## src/rtl/prbs_bert_ctrl.sv

```systemverilog
// PRBS7 bit-error-rate test sequencer: settles the link, waits for checker
// alignment, then accumulates per-word bit errors over a programmed run length.
module prbs_bert_ctrl #(
  parameter int RUN_W         = 32,
  parameter int ERR_W         = 32,
  parameter int SETTLE_CYCLES = 16,
  parameter int ALIGN_TIMEOUT = 1024
) (
  input  logic             clk,
  input  logic             reset,
  input  logic             start,
  input  logic             abort,
  input  logic [RUN_W-1:0] run_len,
  input  logic             aligned,
  input  logic [5:0]       err_in,
  output logic             prbs_dis,
  output logic             chk_rst,
  output logic             busy,
  output logic             done,
  output logic             timeout,
  output logic             lol,
  output logic [ERR_W-1:0] err_total,
  output logic [RUN_W-1:0] word_cnt,
  output logic [2:0]       state
);

  localparam int CNT_MAX = (SETTLE_CYCLES > ALIGN_TIMEOUT) ? SETTLE_CYCLES : ALIGN_TIMEOUT;
  localparam int CNT_W   = $clog2(CNT_MAX + 1);
  localparam logic [CNT_W-1:0] SETTLE_LAST = CNT_W'(SETTLE_CYCLES - 1);
  localparam logic [CNT_W-1:0] ALIGN_LAST  = CNT_W'(ALIGN_TIMEOUT - 1);

  typedef enum logic [2:0] {
    IDLE       = 3'd0,
    SETTLE     = 3'd1,
    WAIT_ALIGN = 3'd2,
    RUN        = 3'd3,
    DONE       = 3'd4,
    FAIL       = 3'd5
  } state_t;

  state_t           cur, nxt;
  logic [CNT_W-1:0] cnt, cnt_nxt;
  logic [RUN_W-1:0] run_len_q, run_len_nxt;
  logic [RUN_W-1:0] word_cnt_nxt, word_cnt_inc;
  logic [ERR_W-1:0] err_total_nxt, err_total_acc;
  logic             done_nxt, timeout_nxt, lol_nxt;
  logic             busy_nxt, prbs_dis_nxt, chk_rst_nxt;

  function automatic logic [ERR_W-1:0] sat_add_err(input logic [ERR_W-1:0] acc,
                                                   input logic [5:0] add);
    logic [ERR_W:0] sum;
    sum = {1'b0, acc} + {{(ERR_W-5){1'b0}}, add};
    return sum[ERR_W] ? {ERR_W{1'b1}} : sum[ERR_W-1:0];
  endfunction

  function automatic logic [RUN_W-1:0] sat_inc_cnt(input logic [RUN_W-1:0] v);
    return (&v) ? v : v + RUN_W'(1);
  endfunction

  assign err_total_acc = sat_add_err(err_total, err_in);
  assign word_cnt_inc  = sat_inc_cnt(word_cnt);
  assign state         = cur;

  always_comb begin
    nxt           = cur;
    cnt_nxt       = cnt;
    run_len_nxt   = run_len_q;
    err_total_nxt = err_total;
    word_cnt_nxt  = word_cnt;
    done_nxt      = done;
    timeout_nxt   = timeout;
    lol_nxt       = lol;
    case (cur)
      IDLE, DONE, FAIL: begin
        if (start && !abort) begin
          nxt           = SETTLE;
          cnt_nxt       = '0;
          run_len_nxt   = run_len;
          err_total_nxt = '0;
          word_cnt_nxt  = '0;
          done_nxt      = 1'b0;
          timeout_nxt   = 1'b0;
          lol_nxt       = 1'b0;
        end
      end
      SETTLE: begin
        if (abort) begin
          nxt = IDLE;
        end else if (cnt == SETTLE_LAST) begin
          nxt     = WAIT_ALIGN;
          cnt_nxt = '0;
        end else begin
          cnt_nxt = cnt + CNT_W'(1);
        end
      end
      WAIT_ALIGN: begin
        if (abort) begin
          nxt = IDLE;
        end else if (aligned) begin
          nxt = RUN;
        end else if (cnt == ALIGN_LAST) begin
          nxt         = FAIL;
          timeout_nxt = 1'b1;
        end else begin
          cnt_nxt = cnt + CNT_W'(1);
        end
      end
      RUN: begin
        // abort beats completion; lost alignment skips this word's accumulation
        if (abort) begin
          nxt = IDLE;
        end else if (!aligned) begin
          nxt     = FAIL;
          lol_nxt = 1'b1;
        end else begin
          err_total_nxt = err_total_acc;
          word_cnt_nxt  = word_cnt_inc;
          if ((run_len_q != '0) && (word_cnt_inc == run_len_q)) begin
            nxt      = DONE;
            done_nxt = 1'b1;
          end
        end
      end
      default: nxt = IDLE;
    endcase

    busy_nxt     = (nxt == SETTLE) || (nxt == WAIT_ALIGN) || (nxt == RUN);
    prbs_dis_nxt = !busy_nxt;
    chk_rst_nxt  = (nxt != WAIT_ALIGN) && (nxt != RUN);
  end

  always_ff @(posedge clk or negedge reset) begin
    if (!reset) begin
      cur       <= IDLE;
      cnt       <= '0;
      run_len_q <= '0;
      err_total <= '0;
      word_cnt  <= '0;
      done      <= 1'b0;
      timeout   <= 1'b0;
      lol       <= 1'b0;
      busy      <= 1'b0;
      prbs_dis  <= 1'b1;
      chk_rst   <= 1'b1;
    end else begin
      cur       <= nxt;
      cnt       <= cnt_nxt;
      run_len_q <= run_len_nxt;
      err_total <= err_total_nxt;
      word_cnt  <= word_cnt_nxt;
      done      <= done_nxt;
      timeout   <= timeout_nxt;
      lol       <= lol_nxt;
      busy      <= busy_nxt;
      prbs_dis  <= prbs_dis_nxt;
      chk_rst   <= chk_rst_nxt;
    end
  end

endmodule

```

## config.mk

```make
export PLATFORM = asap7
export DESIGN_NAME = prbs_bert_ctrl
export DESIGN_NICKNAME = d
export VERILOG_FILES = /design/src/rtl/prbs_bert_ctrl.sv
export SDC_FILE = /design/constraint.sdc
export NUM_CORES = 1
export LEC_CHECK = 0
export BUFFER_PORTS_ARGS = -buffer_cell BUFx2_ASAP7_75t_R
export CAP_MARGIN = 20
export CORE_MARGIN = 0.75
export CORE_UTILIZATION = 30
export CORNER = BC
export CTS_CLUSTER_SIZE = 16
export DETAILED_ROUTE_END_ITERATION = 8
export GPL_ROUTABILITY_DRIVEN = 0
export GPL_TIMING_DRIVEN = 0
export PLACE_DENSITY = 0.56
export SYNTH_ARGS = -nofsm -noshare
export SYNTH_HDL_FRONTEND = slang
export SYNTH_SLANG_ARGS = --single-unit
```

## constraint.sdc

```tcl
# times in ps, capacitances in fF
create_clock -name clk -period 1160 [get_ports clk]
set_input_delay 116 -clock clk [delete_from_list [all_inputs] [get_ports clk]]
set_output_delay 116 -clock clk [all_outputs]
set_load 10 [all_outputs]
```

==> results of run 1 <==
==> path summary, 6_finish.rpt <==
kind | from | end | slack, ps | depth (start not counted)
setup / recovery | err_in[0] | err_total[29] | 676 | 16
min in group asynchronous | reset | word_cnt[8] | 63 | 1
hold / removal | lol | lol | 39 | 1
max in group asynchronous | reset | chk_rst | 988 | 2
setup reg to reg | err_total[0] | err_total[29] | 688 | 16
hold reg to reg | lol | lol | 39 | 1
==> placed cells by master, fill, tap and decap left out, types with 19 or more instances in the layout <==
master and n:
DFFASRHQNx1_ASAP7_75t_R 116, AO21x1_ASAP7_75t_R 107, NOR2x1_ASAP7_75t_R 34, NAND2x1_ASAP7_75t_R 27
AOI21x1_ASAP7_75t_R 19, BUFx2_ASAP7_75t_R 163, INVx1_ASAP7_75t_R 114, AND3x1_ASAP7_75t_R 30
TIEHIx1_ASAP7_75t_R 116, OA21x2_ASAP7_75t_R 41, OR2x2_ASAP7_75t_R 27, OAI21x1_ASAP7_75t_R 42
XNOR2x2_ASAP7_75t_R 31, AO32x1_ASAP7_75t_R 30, OR3x1_ASAP7_75t_R 37, OR4x1_ASAP7_75t_R 21
==> power breakdown <==
| group | total (mW) | leakage, nW | internal [mW] | switching, mW |
|---|---|---|---|---|
| Clock | 0.192 | 5.13 | 0.125 | 0.0671 |
| Combinational | 0.0759 | 56.6 | 0.0358 | 0.0400 |
| Sequential | 0.123 | 12.2 | 0.112 | 0.0112 |
| Total | 0.391 | 73.9 | 0.273 | 0.118 |
==> kinds of logic after synthesis <==
kind of cell    count (synthesis)
compound gates                277
simple gates                  229
buf+inv                       166
flops                         116
xor+xnor                       35
fa+ha+maj                       7
other cells                     1
==> registers in the layout, summed over array words and instances (netlist names), 3 cells and up <==
name       cells
state          3
err_total     32
cnt           11
word_cnt      32
run_len_q     32
==> layer usage <==
metal | track usage | share of wire | up-vias
M1 | - | - | 3293
M2 | 0.218 | 0.41 | 5257
M3 | 0.169 | 0.47 | 542
M4 | 0.0262 | 0.094 | 88
M5 | 0.0199 | 0.024 | 0
M6 | 0 | 0 | 0
M7 | 0 | 0 | -
==> area by class of cell <==
type | instances | share of cell area
clock inverter | 5 | 0.00291
timing repair buffer | 117 | 0.0669
clock buffer | 27 | 0.0384
buffer | 52 | 0.0302
sequential | 116 | 0.325
tap | 142 | 0.0306
inverter | 114 | 0.0369
multi-input combinational | 548 | 0.431
tie | 116 | 0.0375
==> report_table.html, run 1 <==
<table>
<tr><th>Metric</th><th>Value</th></tr>
<tr><th colspan="2">Status</th></tr>
<tr><td>Result of the run</td><td>finished clean</td></tr>
<tr><th colspan="2">Finish</th></tr>
<tr><td>Non-Filler Instances</td><td>1237</td></tr>
<tr><td>Total inserted antenna cells</td><td>0</td></tr>
<tr><td>Area of the multi-input gates</td><td>58.3 um2</td></tr>
<tr><td>Number of nets in the finished design</td><td>1128</td></tr>
<tr><td>Design Area, Final</td><td>135 um2</td></tr>
<tr><td>Ratio of cells with drive above 1 in the final layout</td><td>0.315</td></tr>
<tr><td>Fraction of the core area covered by cells at the end of the flow</td><td>0.367</td></tr>
<tr><td># fillers</td><td>1889</td></tr>
<tr><td>Area growth from synthesis to final layout</td><td>21.4%</td></tr>
<tr><td>Area occupied by registers</td><td>44.0 um2</td></tr>
<tr><th colspan="2">Routing</th></tr>
<tr><td>Remaining DRCs</td><td>0</td></tr>
<tr><td>M3 WL</td><td>1480 um</td></tr>
<tr><td>Total length of routed wires</td><td>3140 um</td></tr>
<tr><td>Detail-routed via count per cell</td><td>7.42</td></tr>
<tr><td>Number of nets with antenna violations after routing</td><td>0</td></tr>
<tr><td>Length of routed M4 wiring</td><td>296 um</td></tr>
<tr><td>Count of vias placed by the detailed router</td><td>9180</td></tr>
<tr><td>Drt first-iter violations</td><td>170</td></tr>
<tr><td>Initial DRT Pass Iterations</td><td>3</td></tr>
<tr><td>Routed WL per cell</td><td>2.54 um</td></tr>
<tr><td>Sum of routed wire segments on M2</td><td>1290 um</td></tr>
<tr><th colspan="2">Place</th></tr>
<tr><td>Number of buffers added on ports</td><td>115</td></tr>
<tr><td>Hpwl dp</td><td>2370 um</td></tr>
<tr><td>Worst slack after detailed placement</td><td>620 ps</td></tr>
<tr><td>Placed Instances</td><td>1205</td></tr>
<tr><td>Placed cell area</td><td>130 um2</td></tr>
<tr><th colspan="2">Yosys</th></tr>
<tr><td>Number of unique standard cell types used by synthesis</td><td>41</td></tr>
<tr><td>Xor and xnor area share after synthesis</td><td>0.0505</td></tr>
<tr><td>Commonest register cell after synthesis</td><td>DFFASRHQNx1_ASAP7_75t_R</td></tr>
<tr><td>Synthesized netlist cell count</td><td>831</td></tr>
<tr><td>Cell types with the largest area share after synthesis</td><td>DFFASRHQNx1_ASAP7_75t_R (39%), AO21x1_ASAP7_75t_R (8.4%), INVx1_ASAP7_75t_R (4.5%)</td></tr>
<tr><td>Register area share after synthesis</td><td>0.395</td></tr>
<tr><td>Proportion of netlist area held by the largest area contributor</td><td>0.395</td></tr>
<tr><td>Most used standard cell by instance count after synthesis</td><td>DFFASRHQNx1_ASAP7_75t_R</td></tr>
<tr><td>Simple-gate share of the synthesized area</td><td>0.196</td></tr>
<tr><td>Total of warnings raised by yosys</td><td>1</td></tr>
<tr><td>Post-Synthesis Mean Instance Area</td><td>0.134 um2</td></tr>
<tr><td>Dominant cell type by area after synthesis</td><td>DFFASRHQNx1_ASAP7_75t_R</td></tr>
<tr><td>Number of synthesized register bits</td><td>116</td></tr>
<tr><td>Post-synthesis instance area</td><td>111 um2</td></tr>
<tr><td>Adder and majority cell fraction of the synthesized area</td><td>0.0102</td></tr>
<tr><td>Share of the synthesized area in compound gates (AO/OA/AOI/OAI)</td><td>0.267</td></tr>
<tr><td>Combinational family with the most area after synthesis</td><td>compound AO/OA/AOI/OAI gates</td></tr>
<tr><td>Synth top cells by count</td><td>DFFASRHQNx1_ASAP7_75t_R (116), INVx1_ASAP7_75t_R (114), AO21x1_ASAP7_75t_R (107)</td></tr>
<tr><td>Async set-reset flop share out of synthesis</td><td>1.00</td></tr>
<tr><th colspan="2">Clocking</th></tr>
<tr><td>Number of buffers added for setup after CTS</td><td>0</td></tr>
<tr><td>Count of hold buffers inserted by post-cts repair</td><td>0</td></tr>
<tr><td>Clock net sink count</td><td>116</td></tr>
<tr><td>Clock tree from TritonCTS</td><td>done</td></tr>
<tr><td>TritonCTS buffer count</td><td>17</td></tr>
<tr><td>Maximum root-to-sink buffer count</td><td>2</td></tr>
<tr><td>Number of gates resized after cts</td><td>0</td></tr>
<tr><td>Reg clk slew, reported paths</td><td>11 ps</td></tr>
<tr><td>Root buf cell</td><td>BUFx4_ASAP7_75t_R</td></tr>
<tr><td>Worst skew pair latency</td><td>64 ps</td></tr>
<tr><td>H-tree level count</td><td>4</td></tr>
<tr><th colspan="2">STA</th></tr>
<tr><td>Unrepaired setup endpoints after global routing</td><td>false</td></tr>
<tr><td>Final critical path time including I/O delays and setup</td><td>484 ps</td></tr>
<tr><td>Accumulated negative setup slack</td><td>0 ps</td></tr>
<tr><td>Worst slew pin tran</td><td>122 ps</td></tr>
<tr><td>Achievable frequency</td><td>2070 MHz</td></tr>
<tr><td>Final max-slew violation count</td><td>0</td></tr>
<tr><td>Final Skew</td><td>4.28 ps</td></tr>
<tr><td>Worst hold margin</td><td>39.0 ps</td></tr>
<tr><td>Setup slack of the critical path after layout</td><td>676 ps</td></tr>
<tr><td>Tightest slew margin relative to the limit</td><td>0.620</td></tr>
<tr><td>Final setup violation count</td><td>0</td></tr>
<tr><td>Share of the clock period used by the worst path</td><td>0.417</td></tr>
<tr><td>Final count of hold timing violations</td><td>0</td></tr>
<tr><th colspan="2">GRT</th></tr>
<tr><td>Aggregate global routing overflow</td><td>0</td></tr>
<tr><td>Global-route wire length before repair</td><td>4660 um</td></tr>
<tr><td>Largest net degree at the start of global routing</td><td>44</td></tr>
<tr><td>GRT Util Overall</td><td>0.0884</td></tr>
<tr><td>Vias in the first global route</td><td>8125</td></tr>
<tr><th colspan="2">Power and ir drop</th></tr>
<tr><td>Leakage power total</td><td>73.9 nW</td></tr>
<tr><td>Worst IR Drop VDD</td><td>0.965 mV</td></tr>
<tr><td>Design Power</td><td>0.391 mW</td></tr>
<tr><td>Pwr Density</td><td>2890 mW/mm2</td></tr>
<tr><th colspan="2">Floorplanning</th></tr>
<tr><td>Effective utilization at floorplan</td><td>0.302</td></tr>
<tr><td>Cell Rows</td><td>71</td></tr>
<tr><td>Die boundary width</td><td>20.8 um</td></tr>
<tr><td>Height of the chip</td><td>20.8 um</td></tr>
<tr><td>Floorplan die area</td><td>431 um2</td></tr>
<tr><td>Total I/O pin count</td><td>116</td></tr>
<tr><td>Placeable core region</td><td>369 um2</td></tr>
<tr><th colspan="2">Hold path</th></tr>
<tr><td>Path class of the lowest-slack min-delay path</td><td>register to register</td></tr>
<tr><th colspan="2">Setup path</th></tr>
<tr><td>Highest net fanout along the worst path</td><td>5</td></tr>
<tr><td>Start-to-end type of the worst setup path</td><td>primary input to register</td></tr>
<tr><td>Most repeated library cell on the critical path</td><td>MAJx2_ASAP7_75t_R</td></tr>
<tr><td>Critical Path AT</td><td>527 ps</td></tr>
<tr><td>Crit end category</td><td>register</td></tr>
<tr><td>Cell type of the slowest stage on the worst timing path</td><td>OR5x1_ASAP7_75t_R</td></tr>
<tr><td>Family with the most delay on the worst path</td><td>simple AND/OR/NAND/NOR gates</td></tr>
<tr><td>Peak per-stage delay on the critical path</td><td>50 ps</td></tr>
<tr><td>Required time of the critical path</td><td>1203 ps</td></tr>
<tr><td>Startpoint Class</td><td>primary input</td></tr>
<tr><td>Cells along the critical path</td><td>BUFx2 -&gt; NAND2x1 -&gt; MAJx2 -&gt; MAJx2 -&gt; MAJx2 -&gt; MAJx2 -&gt; FAx1 -&gt; INVx1 -&gt; OR5x1 -&gt; OR5x1 -&gt; OR5x1 -&gt; OR2x2 -&gt; OR3x1 -&gt; OR3x1 -&gt; OA21x2 -&gt; OAI22x1</td></tr>
<tr><td>Number of buffer and inverter stages on the critical path</td><td>2</td></tr>
<tr><th colspan="2">Job</th></tr>
<tr><td>Max-Cap Viols</td><td>0</td></tr>
</table>
(Power assumes the default switching activity.)
==> run 2, diff against run 1 <==
==> constraint.sdc (replaced) <==
# times in ps, capacitances in fF
create_clock -name clk -period 480 [get_ports clk]
set_input_delay 48 -clock clk [delete_from_list [all_inputs] [get_ports clk]]
set_output_delay 48 -clock clk [all_outputs]
set_load 10 [all_outputs]
==> report_table.html, run 2 (synthesized netlist as in run 1, its figures left out) <==
<table>
<tr><th>Metric</th><th>Value</th></tr>
<tr><th colspan="2">Finish</th></tr>
<tr><td>Total inserted antenna cells</td><td>0 (unchanged)</td></tr>
<tr><td>Highest-count cells in the layout ignoring fill and taps</td><td>BUFx2_ASAP7_75t_R (181), DFFASRHQNx1_ASAP7_75t_R (116), TIEHIx1_ASAP7_75t_R (116) (was BUFx2_ASAP7_75t_R (163), DFFASRHQNx1_ASAP7_75t_R (116), TIEHIx1_ASAP7_75t_R (116))</td></tr>
<tr><td>Most common cell after layout, fill and taps aside</td><td>BUFx2_ASAP7_75t_R (unchanged)</td></tr>
<tr><td>Area growth from synthesis to final layout</td><td>22.7% (was 21.4%)</td></tr>
<tr><td>Ratio of cells with drive above 1 in the final layout</td><td>0.327 (was 0.315)</td></tr>
<tr><td>Fraction of the core area covered by cells at the end of the flow</td><td>0.371 (was 0.367)</td></tr>
<tr><td>Registers with the highest flip-flop counts</td><td>err_total x32, run_len_q x32, word_cnt x32 (unchanged)</td></tr>
<tr><td>Design Area, Final</td><td>137 um2 (was 135 um2)</td></tr>
<tr><td>Non-Filler Instances</td><td>1257 (was 1237)</td></tr>
<tr><td>Number of nets in the finished design</td><td>1148 (was 1128)</td></tr>
<tr><th colspan="2">Clocking</th></tr>
<tr><td>Reg clk slew, reported paths</td><td>12 ps (was 11 ps)</td></tr>
<tr><td>Root buf cell</td><td>BUFx4_ASAP7_75t_R (unchanged)</td></tr>
<tr><td>Maximum root-to-sink buffer count</td><td>2 (unchanged)</td></tr>
<tr><td>Clock net sink count</td><td>116 (unchanged)</td></tr>
<tr><td>Clock tree from TritonCTS</td><td>done (unchanged)</td></tr>
<tr><td>TritonCTS buffer count</td><td>17 (unchanged)</td></tr>
<tr><td>Worst skew pair latency</td><td>64 ps (about the same)</td></tr>
<tr><td>H-tree level count</td><td>4 (unchanged)</td></tr>
<tr><th colspan="2">Setup path</th></tr>
<tr><td>Critical Path AT</td><td>511 ps (was 527 ps)</td></tr>
<tr><td>Setup slack of the worst register-to-register path</td><td>15 ps (was 688 ps)</td></tr>
<tr><td>Cells along the critical path</td><td>INVx1 -&gt; NAND2x1 -&gt; MAJx2 -&gt; MAJx2 -&gt; MAJx2 -&gt; MAJx2 -&gt; FAx1 -&gt; INVx1 -&gt; OR5x1 -&gt; OR5x1 -&gt; OR5x1 -&gt; OR2x2 -&gt; OR3x1 -&gt; OR3x1 -&gt; OA21x2 -&gt; OAI22x1 (was BUFx2 -&gt; NAND2x1 -&gt; MAJx2 -&gt; MAJx2 -&gt; MAJx2 -&gt; MAJx2 -&gt; FAx1 -&gt; INVx1 -&gt; OR5x1 -&gt; OR5x1 -&gt; OR5x1 -&gt; OR2x2 -&gt; OR3x1 -&gt; OR3x1 -&gt; OA21x2 -&gt; OAI22x1)</td></tr>
<tr><td>Most repeated library cell on the critical path</td><td>MAJx2_ASAP7_75t_R (unchanged)</td></tr>
<tr><td>Start-to-end type of the worst setup path</td><td>register to register (was primary input to register)</td></tr>
<tr><td>End point of the critical path</td><td>err_total[29] (unchanged)</td></tr>
<tr><td>Required time of the critical path</td><td>527 ps (was 1203 ps)</td></tr>
<tr><td>Crit end category</td><td>register (unchanged)</td></tr>
<tr><td>Cell type of the slowest stage on the worst timing path</td><td>OR5x1_ASAP7_75t_R (unchanged)</td></tr>
<tr><td>Startpoint of the worst register-to-register path</td><td>err_total[0] (unchanged)</td></tr>
<tr><td>Worst R2R End</td><td>err_total[29] (unchanged)</td></tr>
<tr><td>Critical Path Start</td><td>err_total[0] (was err_in[0])</td></tr>
<tr><td>Cells on worst reg2reg path</td><td>16 (unchanged)</td></tr>
<tr><td>Peak per-stage delay on the critical path</td><td>48 ps (was 50 ps)</td></tr>
<tr><td>Startpoint Class</td><td>register (was primary input)</td></tr>
<tr><td>Highest net fanout along the worst path</td><td>5 (unchanged)</td></tr>
<tr><th colspan="2">Place</th></tr>
<tr><td>Placed Instances</td><td>1205 (unchanged)</td></tr>
<tr><td>Placed cell area</td><td>130 um2 (unchanged)</td></tr>
<tr><td>Worst slack after detailed placement</td><td>7.78 ps (was 620 ps)</td></tr>
<tr><td>Number of buffers added on ports</td><td>115 (unchanged)</td></tr>
<tr><td>Hpwl dp</td><td>2370 um (unchanged)</td></tr>
<tr><th colspan="2">GRT</th></tr>
<tr><td>Aggregate global routing overflow</td><td>0 (unchanged)</td></tr>
<tr><td>GRT Util Overall</td><td>0.0885 (was 0.0884)</td></tr>
<tr><td>Fraction of M4 tracks used by global routing</td><td>0.0253 (was 0.0262)</td></tr>
<tr><td>Most crowded layer after global routing</td><td>M2 (unchanged)</td></tr>
<tr><td>Global-route wire length before repair</td><td>4670 um (was 4660 um)</td></tr>
<tr><td>M2 usage</td><td>0.220 (was 0.218)</td></tr>
<tr><td>GR M3 Demand/Resource</td><td>0.170 (was 0.169)</td></tr>
<tr><td>Vias in the first global route</td><td>8213 (was 8125)</td></tr>
<tr><td>Largest net degree at the start of global routing</td><td>44 (unchanged)</td></tr>
<tr><th colspan="2">Routing</th></tr>
<tr><td>Drt first-iter violations</td><td>182 (was 170)</td></tr>
<tr><td>Count of vias placed by the detailed router</td><td>9266 (was 9180)</td></tr>
<tr><td>Number of nets with antenna violations after routing</td><td>0 (unchanged)</td></tr>
<tr><td>Detail-routed via count per cell</td><td>7.37 (was 7.42)</td></tr>
<tr><td>Initial DRT Pass Iterations</td><td>4 (was 3)</td></tr>
<tr><td>Total length of routed wires</td><td>3140 um (about the same)</td></tr>
<tr><td>Remaining DRCs</td><td>0 (unchanged)</td></tr>
<tr><td>Routed WL per cell</td><td>2.50 um (was 2.54 um)</td></tr>
<tr><th colspan="2">STA</th></tr>
<tr><td>Worst hold margin</td><td>4.99 ps (was 39.0 ps)</td></tr>
<tr><td>Final critical path time including I/O delays and setup</td><td>465 ps</td></tr>
<tr><td>Final max-slew violation count</td><td>0 (unchanged)</td></tr>
<tr><td>Final Skew</td><td>4.52 ps (was 4.28 ps)</td></tr>
<tr><td>Worst slew pin tran</td><td>124 ps (was 122 ps)</td></tr>
<tr><td>Unrepaired setup endpoints after global routing</td><td>false (unchanged)</td></tr>
<tr><td>Final setup violation count</td><td>0 (unchanged)</td></tr>
<tr><td>Tightest slew margin relative to the limit</td><td>0.611 (was 0.620)</td></tr>
<tr><td>Final count of hold timing violations</td><td>0 (unchanged)</td></tr>
<tr><td>Achievable frequency</td><td>2150 MHz</td></tr>
<tr><td>Accumulated negative setup slack</td><td>0 ps (unchanged)</td></tr>
<tr><td>Share of the clock period used by the worst path</td><td>0.968</td></tr>
<tr><td>Setup slack of the critical path after layout</td><td>15.2 ps (was 676 ps)</td></tr>
<tr><th colspan="2">Floorplanning</th></tr>
<tr><td>Floorplan die area</td><td>431 um2 (unchanged)</td></tr>
<tr><td>Die boundary width</td><td>20.8 um (unchanged)</td></tr>
<tr><td>Effective utilization at floorplan</td><td>0.302 (unchanged)</td></tr>
<tr><td>Placeable core region</td><td>369 um2 (unchanged)</td></tr>
<tr><td>Cell Rows</td><td>71 (unchanged)</td></tr>
<tr><td>Total I/O pin count</td><td>116 (unchanged)</td></tr>
<tr><td>Height of the chip</td><td>20.8 um (unchanged)</td></tr>
<tr><th colspan="2">Power and ir drop</th></tr>
<tr><td>Leakage power total</td><td>75.0 nW (was 73.9 nW)</td></tr>
<tr><td>Worst IR Drop VDD</td><td>2.34 mV (was 0.965 mV)</td></tr>
<tr><td>Design Power</td><td>0.949 mW (was 0.391 mW)</td></tr>
<tr><td>Pwr Density</td><td>6950 mW/mm2 (was 2890 mW/mm2)</td></tr>
<tr><th colspan="2">Hold path</th></tr>
<tr><td>Path class of the lowest-slack min-delay path</td><td>primary input to register (was register to register)</td></tr>
<tr><th colspan="2">Status</th></tr>
<tr><td>Result of the run</td><td>finished clean (unchanged)</td></tr>
<tr><th colspan="2">Job</th></tr>
<tr><td>Max-Cap Viols</td><td>0 (unchanged)</td></tr>
</table>
## run 2: changes by cell type in the layout (fill, tap and decap cells not counted), sizes merged
| cell | change |
|---|---|
| BUF | +20 |
## run 2: report_power, final
| part | switching [mW] | leakage (nW) | internal, mW | total (mW) |
|---|---|---|---|---|
| Combinational | 0.0977 | 57.7 | 0.0891 | 0.187 |
| Clock | 0.163 | 5.13 | 0.302 | 0.465 |
| Sequential | 0.0271 | 12.2 | 0.271 | 0.298 |
## run 2: worst min path at each step
stage | start | endpoint | slack, ps | cells past startpoint
final | run_len[19] | run_len_q[19] | 5 | 3
after global routing | run_len[5] | run_len_q[5] | 2 | 3
after CTS | run_len[19] | run_len_q[19] | 2 | 3
after detailed placement | lol | lol | 39 | 1
after global placement | lol | lol | 39 | 1
after floorplan | reset | chk_rst | 22 | 0
## run 2: repair_timing
action | CTS | global route
endpoints found under the setup margin | 0 | 10
endpoints found under the hold margin | 31 | 0
hold buffers | 18 | 0
setup buffers | 0 | 2
resized for setup | 0 | 0
## run 2: area by class of cell
type / instances / area, um2
inverter: 114 / 4.99
timing repair buffer: 137 / 10.5
buffer: 52 / 4.08
multi-input combinational: 548 / 58.3
fill: 1897 / 232
tie: 116 / 5.07
clock inverter: 5 / 0.394
sequential: 116 / 44.0
tap: 142 / 4.14
clock buffer: 27 / 5.19
## run 2: worst max-delay path: cells and delay by family (launching register included)
| family | cells | cell delay, ps |
|---|---|---|
| compound gates | 2 | 30 |
| fa+ha+maj | 5 | 116 |
| buf+inv | 2 | 32 |
| flops | 1 | 43 |
| simple gates | 7 | 225 |
## run 2: routing by layer
metal	wire length, um	vias to the layer above
M7	0	-
M6	0	0
M5	65	0
M4	291	86
M3	1490	552
M2	1290	5295
M1	-	3333
==> run 3, diff against run 2 <==
--- a/config.mk
+++ b/config.mk
@@ -7,13 +7,13 @@
 export LEC_CHECK = 0
 export BUFFER_PORTS_ARGS = -buffer_cell BUFx2_ASAP7_75t_R
 export CAP_MARGIN = 20
-export CORE_MARGIN = 0.75
 export CORE_UTILIZATION = 30
 export CORNER = BC
 export CTS_CLUSTER_SIZE = 16
 export DETAILED_ROUTE_END_ITERATION = 8
 export GPL_ROUTABILITY_DRIVEN = 0
 export GPL_TIMING_DRIVEN = 0
+export HOLD_SLACK_MARGIN = 12.0
 export PLACE_DENSITY = 0.56
 export SYNTH_ARGS = -nofsm -noshare
 export SYNTH_HDL_FRONTEND = slang
==> report_table.html, run 3 (synthesized netlist as in run 1, its figures left out) <==
<table>
<tr><th>Metric</th><th>Value</th></tr>
<tr><th colspan="2">Setup path</th></tr>
<tr><td>Setup slack of the worst register-to-register path</td><td>16 ps (was 15 ps)</td></tr>
<tr><td>Required time of the critical path</td><td>526 ps (was 527 ps)</td></tr>
<tr><td>Crit. path cell count</td><td>16 (unchanged)</td></tr>
<tr><td>Critical Path AT</td><td>510 ps (was 511 ps)</td></tr>
<tr><td>Family with the most delay on the worst path</td><td>simple AND/OR/NAND/NOR gates (unchanged)</td></tr>
<tr><td>Highest net fanout along the worst path</td><td>5 (unchanged)</td></tr>
<tr><td>Start-to-end type of the worst setup path</td><td>register to register (unchanged)</td></tr>
<tr><td>Number of buffer and inverter stages on the critical path</td><td>2 (unchanged)</td></tr>
<tr><td>Most repeated library cell on the critical path</td><td>MAJx2_ASAP7_75t_R (unchanged)</td></tr>
<tr><td>Cell type of the slowest stage on the worst timing path</td><td>OR5x1_ASAP7_75t_R (unchanged)</td></tr>
<tr><td>Startpoint of the worst register-to-register path</td><td>err_total[0] (unchanged)</td></tr>
<tr><td>Cells on worst reg2reg path</td><td>16 (unchanged)</td></tr>
<tr><td>Crit end category</td><td>register (unchanged)</td></tr>
<tr><td>Cells along the critical path</td><td>INVx1 -&gt; NAND2x1 -&gt; MAJx2 -&gt; MAJx2 -&gt; MAJx2 -&gt; MAJx2 -&gt; FAx1 -&gt; INVx1 -&gt; OR5x1 -&gt; OR5x1 -&gt; OR5x1 -&gt; OR2x2 -&gt; OR3x1 -&gt; OR3x1 -&gt; OA21x2 -&gt; OAI22x1 (unchanged)</td></tr>
<tr><td>Peak per-stage delay on the critical path</td><td>47 ps (was 48 ps)</td></tr>
<tr><td>Startpoint Class</td><td>register (unchanged)</td></tr>
<tr><td>Worst R2R End</td><td>err_total[29] (unchanged)</td></tr>
<tr><th colspan="2">Finish</th></tr>
<tr><td>Number of nets in the finished design</td><td>1187 (was 1148)</td></tr>
<tr><td>Registers with the highest flip-flop counts</td><td>err_total x32, run_len_q x32, word_cnt x32 (unchanged)</td></tr>
<tr><td>Total inserted antenna cells</td><td>0 (unchanged)</td></tr>
<tr><td>Area growth from synthesis to final layout</td><td>25.2% (was 22.7%)</td></tr>
<tr><td>Highest-count cells in the layout ignoring fill and taps</td><td>BUFx2_ASAP7_75t_R (222), DFFASRHQNx1_ASAP7_75t_R (116), TIEHIx1_ASAP7_75t_R (116) (was BUFx2_ASAP7_75t_R (181), DFFASRHQNx1_ASAP7_75t_R (116), TIEHIx1_ASAP7_75t_R (116))</td></tr>
<tr><td>Ratio of cells with drive above 1 in the final layout</td><td>0.350 (was 0.327)</td></tr>
<tr><td># fillers</td><td>1920 (was 1897)</td></tr>
<tr><td>Most common cell after layout, fill and taps aside</td><td>BUFx2_ASAP7_75t_R (unchanged)</td></tr>
<tr><th colspan="2">GRT</th></tr>
<tr><td>Global-route wire length before repair</td><td>4810 um (was 4670 um)</td></tr>
<tr><td>Largest net degree at the start of global routing</td><td>55 (was 44)</td></tr>
<tr><td>Aggregate global routing overflow</td><td>0 (unchanged)</td></tr>
<tr><td>Vias in the first global route</td><td>8348 (was 8213)</td></tr>
<tr><td>GRT Util Overall</td><td>0.0866 (was 0.0885)</td></tr>
<tr><th colspan="2">Floorplanning</th></tr>
<tr><td>Cell Rows</td><td>71 (unchanged)</td></tr>
<tr><td>Effective utilization at floorplan</td><td>0.302 (unchanged)</td></tr>
<tr><td>Height of the chip</td><td>21.3 um (was 20.8 um)</td></tr>
<tr><td>Floorplan die area</td><td>452 um2 (was 431 um2)</td></tr>
<tr><td>Placeable core region</td><td>369 um2 (unchanged)</td></tr>
<tr><td>Total I/O pin count</td><td>116 (unchanged)</td></tr>
<tr><td>Die boundary width</td><td>21.3 um (was 20.8 um)</td></tr>
<tr><th colspan="2">Clocking</th></tr>
<tr><td>Clock tree from TritonCTS</td><td>done (unchanged)</td></tr>
<tr><td>Maximum root-to-sink buffer count</td><td>2 (unchanged)</td></tr>
<tr><td>TritonCTS buffer count</td><td>17 (unchanged)</td></tr>
<tr><td>Reg clk slew, reported paths</td><td>11 ps (was 12 ps)</td></tr>
<tr><td>Root buf cell</td><td>BUFx4_ASAP7_75t_R (unchanged)</td></tr>
<tr><td>Worst skew pair latency</td><td>64 ps (about the same)</td></tr>
<tr><td>Clock net sink count</td><td>116 (unchanged)</td></tr>
<tr><td>H-tree level count</td><td>4 (unchanged)</td></tr>
<tr><th colspan="2">STA</th></tr>
<tr><td>Worst slew pin tran</td><td>144 ps (was 124 ps)</td></tr>
<tr><td>Final Skew</td><td>5.12 ps (was 4.52 ps)</td></tr>
<tr><td>Final count of hold timing violations</td><td>0 (unchanged)</td></tr>
<tr><td>Achievable frequency</td><td>2150 MHz (about the same)</td></tr>
<tr><td>Final setup violation count</td><td>0 (unchanged)</td></tr>
<tr><td>Unrepaired setup endpoints after global routing</td><td>false (unchanged)</td></tr>
<tr><td>Final max-slew violation count</td><td>0 (unchanged)</td></tr>
<tr><td>Tightest slew margin relative to the limit</td><td>0.549 (was 0.611)</td></tr>
<tr><td>Accumulated negative setup slack</td><td>0 ps (unchanged)</td></tr>
<tr><td>Final critical path time including I/O delays and setup</td><td>464 ps (was 465 ps)</td></tr>
<tr><td>Share of the clock period used by the worst path</td><td>0.967 (was 0.968)</td></tr>
<tr><th colspan="2">Job</th></tr>
<tr><td>Max-Cap Viols</td><td>0 (unchanged)</td></tr>
<tr><th colspan="2">Power and ir drop</th></tr>
<tr><td>Design Power</td><td>0.960 mW (was 0.949 mW)</td></tr>
<tr><td>Leakage power total</td><td>76.7 nW (was 75.0 nW)</td></tr>
<tr><td>Share of power burned in registers</td><td>0.310 (was 0.314)</td></tr>
<tr><td>Switching power total</td><td>0.293 mW (was 0.287 mW)</td></tr>
<tr><td>Net switching share of the total power</td><td>0.305 (was 0.303)</td></tr>
<tr><td>Comb pwr share</td><td>0.202 (was 0.197)</td></tr>
<tr><td>Pwr Density</td><td>6890 mW/mm2 (was 6950 mW/mm2)</td></tr>
<tr><td>Clock power share</td><td>0.489 (was 0.490)</td></tr>
<tr><td>Worst IR Drop VDD</td><td>2.74 mV (was 2.34 mV)</td></tr>
<tr><td>P_int</td><td>0.667 mW (was 0.662 mW)</td></tr>
<tr><th colspan="2">Hold path</th></tr>
<tr><td>Path class of the lowest-slack min-delay path</td><td>primary input to register (unchanged)</td></tr>
<tr><td>Cell depth of the worst hold path</td><td>4 (was 3)</td></tr>
<tr><td>Hold_sp</td><td>err_in[0] (was run_len[19])</td></tr>
<tr><td>Hold EP</td><td>err_total[0] (was run_len_q[19])</td></tr>
<tr><th colspan="2">Routing</th></tr>
<tr><td>Total length of routed wires</td><td>3240 um (was 3140 um)</td></tr>
<tr><td>Drt first-iter violations</td><td>179 (was 182)</td></tr>
<tr><td>Remaining DRCs</td><td>0 (unchanged)</td></tr>
<tr><td>Detail-routed via count per cell</td><td>7.28 (was 7.37)</td></tr>
<tr><td>Count of vias placed by the detailed router</td><td>9437 (was 9266)</td></tr>
<tr><td>Initial DRT Pass Iterations</td><td>4 (unchanged)</td></tr>
<tr><td>Routed WL per cell</td><td>2.50 um (about the same)</td></tr>
<tr><td>Number of nets with antenna violations after routing</td><td>0 (unchanged)</td></tr>
<tr><th colspan="2">Place</th></tr>
<tr><td>Hpwl dp</td><td>2430 um (was 2370 um)</td></tr>
<tr><td>Number of buffers added on ports</td><td>115 (unchanged)</td></tr>
<tr><th colspan="2">Status</th></tr>
<tr><td>Result of the run</td><td>finished clean (unchanged)</td></tr>
</table>
## run 3: changes by cell type in the layout (fill, tap and decap cells not counted), sizes merged
| cell | delta |
|---|---|
| BUF | +39 |
## run 3: cell type report
cell class                 instances  area (um2)  share of cell area
buffer                            52        4.08              0.0293
clock buffer                      27        5.16              0.0370
clock inverter                     5       0.379             0.00272
inverter                         114        4.99              0.0358
multi-input combinational        548        58.3               0.418
sequential                       116        44.0               0.315
tap                              142        4.14              0.0297
tie                              116        5.07              0.0364
timing repair buffer             176        13.4              0.0959
## run 3: worst max path at each step
stage | from | end | slack [ps]
final | err_total[0] | err_total[29] | 16
after global routing | err_total[0] | err_total[4] | 2
after CTS | err_total[0] | err_total[29] | 12
after detailed placement | err_in[0] | err_total[4] | 8
after global placement | err_in[0] | err_total[4] | 10
after floorplan | err_total[0] | err_total[29] | 8
## run 3: timing repair
| item | in CTS | in global routing |
|---|---|---|
| gates resized for setup | 0 | 0 |
| endpoints found under the setup margin | 0 | 11 |
| hold endpoints to repair | 59 | 0 |
| hold buffers | 57 | 0 |
| setup buffers | 0 | 2 |
## run 3: metrics by stage
stage	utilization	worst slack [ps]	hold slack (ps)	std cells	instance area (um2)
after floorplan	-	7.81	22.2	946	116
after global placement	0.350	9.72	38.5	1203	129
after detailed placement	0.352	8.20	38.9	1205	130
after CTS	0.378	11.7	13.1	1294	139
after global routing	0.378	2.18	13.5	1296	139
final	0.378	15.8	17.3	1296	139
## run 3: per-layer routing
layer | wire (um) | vias to the layer above | part of all wire | GRT usage
M7 | 0 | - | 0 | 0
M6 | 0 | 0 | 0 | 0
M5 | 60 | 0 | 0.018 | 0.0171
M4 | 258 | 96 | 0.080 | 0.0238
M3 | 1620 | 517 | 0.50 | 0.176
M2 | 1310 | 5413 | 0.40 | 0.204
M1 | - | 3411 | - | -
## run 3: power groups by stage
stage | Sequential [mW] | Clock (mW) | Combinational [mW]
detailed placement | 0.302 | 0 | 0.183
CTS | 0.298 | 0.475 | 0.193
floorplan | 0.298 | 0 | 0.146
global route | 0.299 | 0.486 | 0.202
global placement | 0.303 | 0 | 0.179
finish | 0.297 | 0.469 | 0.194
## run 3: worst min-delay path, cell delays in order
cell	delay (ps)
BUFx2_ASAP7_75t_R	10
BUFx2_ASAP7_75t_R	14
OAI21x1_ASAP7_75t_R	6
AO32x1_ASAP7_75t_R	13
